$ cat src/rtl/control_sumador_nibble_pkg.sv
// rtl/control_sumador_nibble_pkg.sv - shared types and helpers for the nibble-serial adder
package pkg_sumador;

  typedef enum logic [1:0] {
    IDLE  = 2'd0,
    SUMA  = 2'd1,
    LISTO = 2'd2
  } estado_t;

  localparam int NIBBLE_W = 4;

  // Ceiling log2, used to size the nibble counter.
  function automatic int clog2(input int n);
    int r;
    int v;
    r = 0;
    v = 1;
    while (v < n) begin
      v = v * 2;
      r = r + 1;
    end
    return r;
  endfunction

endpackage

$ cat src/rtl/sumador_nibble.sv
// rtl/sumador_nibble.sv - 4-bit combinational ripple adder with carry in/out
module sumador_nibble (
  input  logic [3:0] a,
  input  logic [3:0] b,
  input  logic       cin,
  output logic [3:0] s,
  output logic       cout
);

  // Plain 5-bit sum; the top bit is the nibble carry-out.
  always_comb begin
    {cout, s} = {1'b0, a} + {1'b0, b} + {4'b0000, cin};
  end

endmodule

$ cat src/rtl/control_sumador_nibble.sv
// rtl/control_sumador_nibble.sv - W-bit add/subtract sequenced one nibble per clock
module control_sumador_nibble
  import pkg_sumador::*;
#(
  parameter int W = 8
) (
  input  logic         clk,
  input  logic         rst,
  input  logic         in_valid,
  output logic         in_ready,
  input  logic [W-1:0] a,
  input  logic [W-1:0] b,
  input  logic         ci,
  input  logic         resta,
  output logic         out_valid,
  input  logic         out_ready,
  output logic [W-1:0] suma,
  output logic         co,
  output logic         ov,
  output logic         ocupado
);

  localparam int NIB = W / NIBBLE_W;
  localparam int CW  = (clog2(NIB) < 1) ? 1 : clog2(NIB);

  if ((W % NIBBLE_W) != 0 || W < NIBBLE_W) begin : g_w_invalid
    $error("control_sumador_nibble: W must be a multiple of 4 and >= 4");
  end

  estado_t                estado_q, estado_d;
  logic [CW-1:0]          cnt_q, cnt_d;
  logic                   carry_q, carry_d;
  logic [NIB-1:0][3:0]    a_q, a_d;
  logic [NIB-1:0][3:0]    b_q, b_d;
  logic [NIB-1:0][3:0]    suma_q, suma_d;
  logic                   co_q, co_d;
  logic                   ov_q, ov_d;

  logic [3:0] a_nib;
  logic [3:0] b_nib;
  logic [3:0] s_nib;
  logic       c4;
  logic       ultimo;

  // The single shared adder sees the nibble selected by the counter.
  assign a_nib  = a_q[cnt_q];
  assign b_nib  = b_q[cnt_q];
  assign ultimo = (cnt_q == CW'(NIB - 1));

  sumador_nibble u_nibble (
    .a    (a_nib),
    .b    (b_nib),
    .cin  (carry_q),
    .s    (s_nib),
    .cout (c4)
  );

  // Next-state logic: accept operands, ripple one nibble per cycle, hold result until taken.
  always_comb begin
    estado_d = estado_q;
    cnt_d    = cnt_q;
    carry_d  = carry_q;
    a_d      = a_q;
    b_d      = b_q;
    suma_d   = suma_q;
    co_d     = co_q;
    ov_d     = ov_q;
    case (estado_q)
      IDLE: begin
        if (in_valid) begin
          // Subtraction is A + ~B + 1, so ci only matters for addition.
          a_d      = a;
          b_d      = resta ? ~b : b;
          carry_d  = resta ? 1'b1 : ci;
          suma_d   = '0;
          cnt_d    = '0;
          estado_d = SUMA;
        end
      end
      SUMA: begin
        suma_d[cnt_q] = s_nib;
        carry_d       = c4;
        if (ultimo) begin
          co_d     = c4;
          ov_d     = (a_q[NIB-1][3] == b_q[NIB-1][3]) && (s_nib[3] != a_q[NIB-1][3]);
          cnt_d    = '0;
          estado_d = LISTO;
        end else begin
          cnt_d = cnt_q + CW'(1);
        end
      end
      LISTO: begin
        if (out_ready) begin
          estado_d = IDLE;
        end
      end
      default: begin
        estado_d = IDLE;
      end
    endcase
  end

  // State register with synchronous reset that drops any operation in flight.
  always_ff @(posedge clk) begin
    if (rst) begin
      estado_q <= IDLE;
      cnt_q    <= '0;
      carry_q  <= 1'b0;
      a_q      <= '0;
      b_q      <= '0;
      suma_q   <= '0;
      co_q     <= 1'b0;
      ov_q     <= 1'b0;
    end else begin
      estado_q <= estado_d;
      cnt_q    <= cnt_d;
      carry_q  <= carry_d;
      a_q      <= a_d;
      b_q      <= b_d;
      suma_q   <= suma_d;
      co_q     <= co_d;
      ov_q     <= ov_d;
    end
  end

  assign suma      = suma_q;
  assign co        = co_q;
  assign ov        = ov_q;
  assign in_ready  = (estado_q == IDLE);
  assign out_valid = (estado_q == LISTO);
  assign ocupado   = (estado_q != IDLE);

endmodule
$ cat config.mk
export PLATFORM = ihp-sg13g2
export DESIGN_NAME = control_sumador_nibble
export DESIGN_NICKNAME = d
export VERILOG_FILES = /design/src/rtl/control_sumador_nibble_pkg.sv /design/src/rtl/sumador_nibble.sv /design/src/rtl/control_sumador_nibble.sv
export SDC_FILE = /design/constraint.sdc
export NUM_CORES = 1
export LEC_CHECK = 0
export BUFFER_PORTS_ARGS = -buffer_cell sg13g2_buf_2
export CAP_MARGIN = 20
export CORE_MARGIN = 20
export CORE_UTILIZATION = 40
export CTS_CLUSTER_DIAMETER = 100
export CTS_CLUSTER_SIZE = 5
export DETAILED_ROUTE_END_ITERATION = 12
export GPL_TIMING_DRIVEN = 1
export PLACE_DENSITY = 0.64
export SKIP_LAST_GASP = 1
export SLEW_MARGIN = 10
export SYNTH_ARGS = -nofsm -noshare
export SYNTH_HDL_FRONTEND = slang
export SYNTH_HIERARCHICAL = 1
export SYNTH_SLANG_ARGS = --single-unit
$ cat constraint.sdc
create_clock -name clk -period 1.93 [get_ports clk]
set_input_delay 0.2895 -clock clk [delete_from_list [all_inputs] [get_ports clk]]
set_output_delay 0.2895 -clock clk [all_outputs]
set_load 0.02 [all_outputs]
# Word-level counts from Yosys, hierarchy flattened
# Cells that the tools add are included.
# classes
reduce_logical,9
n_eq_ne,7
order_cmp,2
n_shift,0
multipliers,0
n_div,0
bitwise,1
n_addsub,3
n_mux,20
# ops
op,count
4-bit two-way mux,5
8-bit two-way mux,2
8-bit one-hot mux with 2 select lines,1
8-bit bitwise mux,1
8-bit inverter,1
2-bit two-way mux,3
2-bit one-hot mux with 3 select lines,1
2-bit AND reduction,3
4-bit by 4-bit adder with 5-bit output,1
5-bit by 1-bit adder with 5-bit output,1
4-bit demux with 1-bit select,1
1-bit two-way mux,4
2-bit != test (second input constant),2
1-bit one-hot mux with 2 select lines,2
2-bit nonzero test,2
3-bit AND reduction,1
2-bit by 1-bit equality test with 1-bit output (second input constant),1
2-bit equality test (second input constant),1
1-bit logical AND,2
2-bit logical NOT,1
1-bit by 2-bit < comparator with 1-bit output (second input constant),1
2-bit by 1-bit != test with 1-bit output (second input constant),1
1-bit adder (second input constant),1
1-bit equality test,1
other kinds (2),2
# totals
in_bits,22
mem_bits_ro,0
elab_cells,53
register_bits,30
output_inout_bits,13
ram_bits,0
latchBits,0
n_memories,0

# Depth between registers and ports, before layout
# Gate-level depths: netlist (run 1).
# logic_depth
ltp_word,6
mapped_depth,9
mapped_depth_nobuf,8

# Modules after synthesis
# Netlist (run 1), hierarchy kept.
# by_module_without_submodules
mod,seq_area_each_um2,instances,area_per_inst_um2,cells_per_inst
control_sumador_nibble,1469.7,1,2903.0,168
sumador_nibble,0.0,1,243.1,21

# Worst setup path after synthesis (run 1)
# Ideal clock, no wire load.
# synth_timing
kind,register to register
startpoint,register cnt_q
endpoint,"register ov_q, in the netlist ov"
arrival_time_ns,1.298
setup_ns,0.126
setup_slack_ns,0.506
path_stages_with_launch,10
n_path_buf,1
period_less_slack_ns,1.424
t_required_ns,1.804
path_cell_list,dfrbpq_1 -> buf_1 -> mux2_1 -> nor2_2 -> nor3_2 -> o21ai_1 -> xnor2_1 -> nor2b_1 -> a221oi_1 -> nor3_1
# synth_between
elab_chain_len,6
word_cells_on_any_way,9
cone_classes,2 x add/sub; 1 x eq/ne; 4 x mux; 2 x reduce/logical
# synth_lines
item,line_no,source
"start, declared",control_sumador_nibble.sv:31,"logic [CW-1:0] cnt_q, cnt_d;"
"start signal, assigned",control_sumador_nibble.sv:116,cnt_q <= cnt_d;
4-bit two-way mux (implied by the code) (2 in series),control_sumador_nibble.sv:46,assign a_nib = a_q[cnt_q];
net a_nib[0],control_sumador_nibble.sv:39,logic [3:0] a_nib;
4-bit by 4-bit adder with 5-bit output,sumador_nibble.sv:12,"{cout, s} = {1'b0, a} + {1'b0, b} + {4'b0000, cin};"
5-bit by 1-bit adder with 5-bit output,sumador_nibble.sv:12,
net s_nib[3],control_sumador_nibble.sv:41,logic [3:0] s_nib;
1-bit != test,control_sumador_nibble.sv:85,ov_d = (a_q[NIB-1][3] == b_q[NIB-1][3]) && (s_nib[3] != a_q[NIB-1][3]);
1-bit logical AND,control_sumador_nibble.sv:85,
"end signal, assigned",control_sumador_nibble.sv:122,ov_q <= ov_d;
"end, declared",control_sumador_nibble.sv:37,"logic ov_q, ov_d;"
# The timed path passes the listed nets, and every way through them passes these cells. The select of a mux whose other input is x is not followed.
# A chain may end at the register's enable or synchronous reset.

# Worst setup path after layout (run 1)
# layout_timing
startpoint,register cnt_q
endpoint,register suma_q (netlist bit suma[3])
# layout_between
elab_chain_len,6
word_cells_on_any_way,13
cone_classes,2 x add/sub; 2 x order compare; 8 x mux; 1 x reduce/logical
# layout_lines
item,line_no,source
4-bit two-way mux (implied by the code) (2 in series),control_sumador_nibble.sv:46,
net a_nib[0],control_sumador_nibble.sv:39,
4-bit by 4-bit adder with 5-bit output,sumador_nibble.sv:12,
5-bit by 1-bit adder with 5-bit output,sumador_nibble.sv:12,
net s_nib[3],control_sumador_nibble.sv:41,
8-bit bitwise mux,control_sumador_nibble.sv:81,suma_d[cnt_q] = s_nib;
8-bit one-hot mux with 2 select lines,control_sumador_nibble.sv:68,case (estado_q)
"end signal, assigned",control_sumador_nibble.sv:120,suma_q <= suma_d;
"end, declared",control_sumador_nibble.sv:35,"logic [NIB-1:0][3:0] suma_q, suma_d;"
# The timed path passes the listed nets, and every way through them passes these cells. The select of a mux whose other input is x is not followed.

==> results.toml, run 1 <==
[synthesis]
synth_cells = 189
yosys_warnings = 4
ys_seq_area_share_pct = 46.71
syn_area_um2 = 3146
synth_compound_area_share_pct = 14.36
synthMuxAreaShare_pct = 5.190
synth_cell_types = 30
synth_comb_area_leader = "simple AND/OR/NAND/NOR gates"
synth-xor-area-share_pct = 7.382
ys_ff_latch = 30
syn_area_per_cell_um2 = 16.65
synth_simple_gate_area_share_pct = 19.38

[timing]
drv_fanout = 0
maxSlewViolCount = 0
finalCritPeriodShare_pct = 81.92
max_freq_ghz = 0.6325
hold_viol = 0
finalSetupViolCount = 0
maxSlewHeadroom_pct = 89.24
worstMarginPinSlew_ns = 0.2698
fin_tns_setup_ns = 0
period_needed_ns = 1.581
rsz0062_at_grt = "false"
skew_ns = 0.003038

[clock_tree]
postCtsSetupRepairBufs = 0
clk_pin_slew_worst_paths_ns = 0.04
clk_path_buf_depth = 2
cts_tree = "built"
htreeDepth = 3
cts_made_buffers = 9
cts_root_buf = "buf_4"
clock_latency_ns = 0.22
ctsHoldBuffers = 0
cts-resized-gates = 0
cts.sinks = 30

[floorplan]
rows = 22
tapCellCount = 0
die_width_um = 128.7
dieHeight_um = 128.7
core_um2 = 7345
ios = 35
start_util_pct = 42.84
die_area_um2 = 16560

[grt]
grt_pass1_vias = 1511
grt_antenna_before_repair = 0
grt_usage_pct = 5.098
grt_max_degree = 9
overflow = 0
grt_pass1_wl_mm = 9.201

[setup_path]
endpoint_kind = "register"
reg2reg_from = "cnt_q$_SDFFE_PP0P_"
r2r_cells = 9
arrival_ns = 1.68
worstSetupStartpointType = "register"
crit_type = "register to register"
crit_fanout = 8
ff2ff_setup_slack_ns = 0.35
required_ns = 2.03
r2r-end = "suma[3]$_SDFFE_PP0P_"

[pwr]
powerDensity_nw_per_um2 = 379.4
leakagePower_nw = 234.2
ir_drop_uv = 3049

[layout]
multiInputGateArea_um2 = 1457
final_common_cell = "buf_2"
area_growth_pct = 20.42
final_layout_size_suffix_gt1_share_pct = 18.66
fin_area_um2 = 3788
num_antenna_cells = 0
ff_latch_area_um2 = 1470
nFillCells = 458
final_cells = 268
final_cell_mix = "35 x buf_2, 30 x dfrbpq_1, 30 x tiehi"
nets = 290

[route]
remaining_drc_errors = 0
metal3_length_mm = 2.477
via_per_inst = 5.220
wl_metal4_um = 48
wl_per_cell_um = 21.21
metal2Wirelength_mm = 3.159
drtPass1Iterations = 4
highest_layer = "Metal4"
dr_total_vias = 1399
ant_nets = 0
routed_wl_mm = 5.685
drt_iter0_markers = 32

[placement]
port_buffers = 34
dp_hpwl_mm = 4.601
place_inst = 257
gp_congestion = 0.4983
placed_cell_area_um2 = 3647

[worst_hold_path]
hold_path.class = "primary input to register"
holdPathEnd = "co$_SDFFE_PP0P_"
hold_path.startpoint = "rst"
hold_depth = 2

[flow_run]
drv_cap = 0

[status]
status = "finished, final reports clean"
-- cell usage after synthesis (all sizes together) --
master | count | share of area, %
xnor2 | 6 | 2.8
nand3 | 8 | 2.3
or2 | 4 | 1.2
a221oi | 2 | 0.92
a22oi | 2 | 0.69
or3 | 3 | 1.2
nor2 | 7 | 1.8
buf | 13 | 4.8
nor2b | 9 | 2.6
tiehi | 1 | 0.23
xor2 | 10 | 4.6
mux2 | 9 | 5.2
a21o | 4 | 1.6
a21oi | 21 | 6.2
nor4 | 3 | 1.0
nor3 | 19 | 5.7
nand2b | 9 | 2.6
inv | 9 | 2.0
nand2 | 2 | 0.46
nand3b | 1 | 0.40
o21ai | 17 | 4.9
dfrbpq | 30 | 47
-- critical path, cell delays in order (launching register included) --
cell and delay [ns]:
dfrbpq_1 0.25, buf_2 0.19, mux2_1 0.24, a21oi_2 0.10, nor3_2 0.05, o21ai_1 0.14
xnor2_1 0.18, nand2b_1 0.11, nor3_1 0.10, a21o_1 0.09
-- logic make-up after synthesis --
logic type	after synthesis
other cells	1
compound gates	46
flops	30
buf+inv	22
simple gates	65
xor+xnor	16
mux	9
-- worst max-delay path by stage --
stage,from,endpoint,slack (ns),depth (start not counted)
finish,cnt_q$_SDFFE_PP0P_,suma[3]$_SDFFE_PP0P_,0.35,9
global route,cnt_q$_SDFFE_PP0P_,suma[3]$_SDFFE_PP0P_,0.24,9
CTS,cnt_q$_SDFFE_PP0P_,suma[3]$_SDFFE_PP0P_,0.37,9
detailed placement,cnt_q$_SDFFE_PP0P_,suma[3]$_SDFFE_PP0P_,0.38,9
global placement,cnt_q$_SDFFE_PP0P_,suma[3]$_SDFFE_PP0P_,0.46,9
floorplan,cnt_q$_SDFFE_PP0P_,ov$_SDFFE_PP0P_,0.51,9
-- area by class of cell --
cell class / instances / share of cell area (%)
sequential: 30 / 38.79
multi-input combinational: 136 / 38.46
timing repair buffer: 52 / 11.64
tie: 30 / 5.747
clock buffer: 9 / 3.448
inverter: 9 / 1.628
clock inverter: 2 / 0.2874
-- state kept, by name (all words and copies together) (netlist names) --
register  flops
carry_q       1
cnt_q         1
suma          8
ov            1
co            1
estado_q      2
a_q           8
b_q           8
-- where the power goes --
| part | internal, W | switching (W) | total [W] |
|---|---|---|---|
| clock network | 0.000173 | 0.000147 | 0.000320 |
| registers | 0.000891 | 0.0000178 | 0.000908 |
| logic | 0.0000912 | 0.000117 | 0.000209 |
-- per-layer routing --
layer / up-vias / GRT usage (%)
Metal5: - / 0
Metal4: 0 / 0
Metal3: 8 / 8.088
Metal2: 586 / 12.88
Metal1: 805 / -
-- per-stage QoR --
stage	total power [W]	hold slack, ns	setup WS [ns]	utilization (%)
after floorplan	0.001075	0.2698	0.5065	-
after global placement	0.001123	0.2882	0.4552	49.65
after detailed placement	0.001127	0.2913	0.3846	49.65
after CTS	0.001449	0.2262	0.3694	51.58
after global routing	0.001501	0.2189	0.2405	51.58
final	0.001437	0.2271	0.3490	51.58
Note: power is estimated with default switching activity, not from simulation.
==> run 2, diff against run 1 <==
--- a/config.mk
+++ b/config.mk
@@ -13,7 +13,7 @@
 export CTS_CLUSTER_SIZE = 5
 export DETAILED_ROUTE_END_ITERATION = 12
 export GPL_TIMING_DRIVEN = 1
-export PLACE_DENSITY = 0.64
+export PLACE_DENSITY = 0.66
 export SKIP_LAST_GASP = 1
 export SLEW_MARGIN = 10
 export SYNTH_ARGS = -nofsm -noshare
==> constraint.sdc (replaced) <==
create_clock -name clk -period 1.45 [get_ports clk]
set_input_delay 0.2175 -clock clk [delete_from_list [all_inputs] [get_ports clk]]
set_output_delay 0.2175 -clock clk [all_outputs]
set_load 0.02 [all_outputs]
==> run 2 against run 1 <==
Net effect: cell area up 1.5%; cell count grew 2.6%; via count is 2.5% higher; critical path depth down 1; power grew 34%; setup slack got worse by 0.23 ns; count of clock-buffer cells in the layout is the same; clock skew rose by 0.00085 ns; maximum frequency rose by 19%; critical path type unchanged; clock power increased by 34%; sequential share of layout area shrank 0.52 points; largest cell class unchanged.
==> results.toml, run 2 (synthesis gave the netlist of run 1 again) <==
[status]
status = "finished, final reports clean"

[floorplan]
ios = 35
core_um2 = 7345
die_width_um = 128.7
die_area_um2 = 16560
dieHeight_um = 128.7
start_util_pct = 42.84
tapCellCount = 0
rows = 22

[setup_path]
path_cells = "mux2_2 -> a22oi_1 -> inv_1 -> o21ai_1 -> xnor2_1 -> nor2b_1 -> a221oi_1 -> nor3_1"
slowest_delay_ns = 0.25
arrival_ns = 1.43
worstSetupStartpointType = "register"
endpoint_kind = "register"
crit_fanout = 8
crit_type = "register to register"
required_ns = 1.55
slowest_stage = "dfrbpq_2"

[timing]
finalCritPeriodShare_pct = 91.51
maxSlewHeadroom_pct = 89.46
fin_tns_setup_ns = 0
period_needed_ns = 1.327
timing.hold.ws_ns = 0.1530
hold_viol = 0
worstMarginPinSlew_ns = 0.2644
rsz0062_at_grt = "false"
maxSlewViolCount = 0
skew_ns = 0.003886
finalSetupViolCount = 0
max_freq_ghz = 0.7537
drv_fanout = 0

[route]
remaining_drc_errors = 0
dr_total_vias = 1434
routed_wl_mm = 5.884
drtPass1Iterations = 4
wl_per_cell_um = 21.40
drt_iter0_markers = 66
ant_nets = 0
via_per_inst = 5.215

[layout]
area_growth_pct = 22.20
final_layout_size_suffix_gt1_share_pct = 19.27
final_cell_mix = "34 x buf_2, 30 x tiehi, 29 x dfrbpq_1"
final_common_cell = "buf_2"
nFillCells = 434
ff_latch_area_um2 = 1471
nets = 297
multiInputGateArea_um2 = 1462
num_antenna_cells = 0
final_cells = 275
fin_area_um2 = 3845

[clock_tree]
htreeDepth = 3
cts_made_buffers = 9
cts.sinks = 30
clock_latency_ns = 0.22
clk_pin_slew_worst_paths_ns = 0.04
cts_tree = "built"
cts_root_buf = "buf_4"
clk_path_buf_depth = 2

[placement]
dp_hpwl_mm = 4.657
gp_congestion = 0.4953
port_buffers = 34
place_inst = 259
placed_cell_area_um2 = 3660

[flow_run]
drv_cap = 0

[worst_hold_path]
hold_path.class = "primary input to register"

[grt]
grt_pass1_vias = 1527
grt_antenna_before_repair = 0
overflow = 0
grt_max_degree = 9
grt_pass1_wl_mm = 9.540
grt_usage_pct = 5.411

[pwr]
powerDensity_nw_per_um2 = 501.6
leakagePower_nw = 234.0
ir_drop_uv = 3955
run 2: stage by stage:
step | setup WS [ns] | utilization (%) | power (W)
2_1_floorplan | 0.02650 | - | 0.001431
3_3_place_gp | 0.09126 | 49.83 | 0.001495
3_5_place_dp | 0.007256 | 49.83 | 0.001500
4_1_cts | 0.06897 | 51.78 | 0.001935
5_1_grt | 0.004613 | 52.35 | 0.002022
6_report | 0.1232 | 52.35 | 0.001928
run 2: final timing paths:
kind / from / endpoint / slack [ns] / cells after the start
worst min-delay path: rst / co$_SDFFE_PP0P_ / 0.15 / 2
worst min register to register: suma[5]$_SDFFE_PP0P_ / suma[5]$_SDFFE_PP0P_ / 0.30 / 2
worst max register to register: cnt_q$_SDFFE_PP0P_ / ov$_SDFFE_PP0P_ / 0.12 / 8
worst max-delay path: cnt_q$_SDFFE_PP0P_ / ov$_SDFFE_PP0P_ / 0.12 / 8
run 2: area by class of cell:
| type | instances | share of cell area, % |
|---|---|---|
| multi-input cells | 136 | 38.04 |
| tie cells | 30 | 5.663 |
| flip-flops and latches | 30 | 38.27 |
| clock inverters | 2 | 0.2832 |
| repair buffers | 59 | 12.74 |
| inverters | 9 | 1.605 |
| clock buffers | 9 | 3.398 |
run 2: worst max-delay path, delay by kind of cell (launching register included):
kind            cells  cell delay (ns)
simple gates        2             0.12
xor+xnor            1             0.16
compound gates      3             0.40
flops               1             0.25
mux                 1             0.23
buf+inv             1             0.05
run 2: repair_timing:
action,in CTS,in global routing
resized for setup,1,3
setup buffers,0,5
pin swaps,0,4
setup endpoints to repair,1,4
hold buffers,0,0
run 2: layer usage:
layer | global-route usage, % | vias to the layer above | wire [um]
Metal4 | 0 | 0 | 60
Metal2 | 13.83 | 602 | 3314
Metal5 | 0 | - | 0
Metal3 | 8.462 | 14 | 2508
Metal1 | - | 818 | -
run 2: power breakdown:
group / internal, W / switching, W
clock: 0.000230 / 0.000199
sequential: 0.00119 / 0.0000255
combinational: 0.000129 / 0.000158
total: 0.00155 / 0.000383
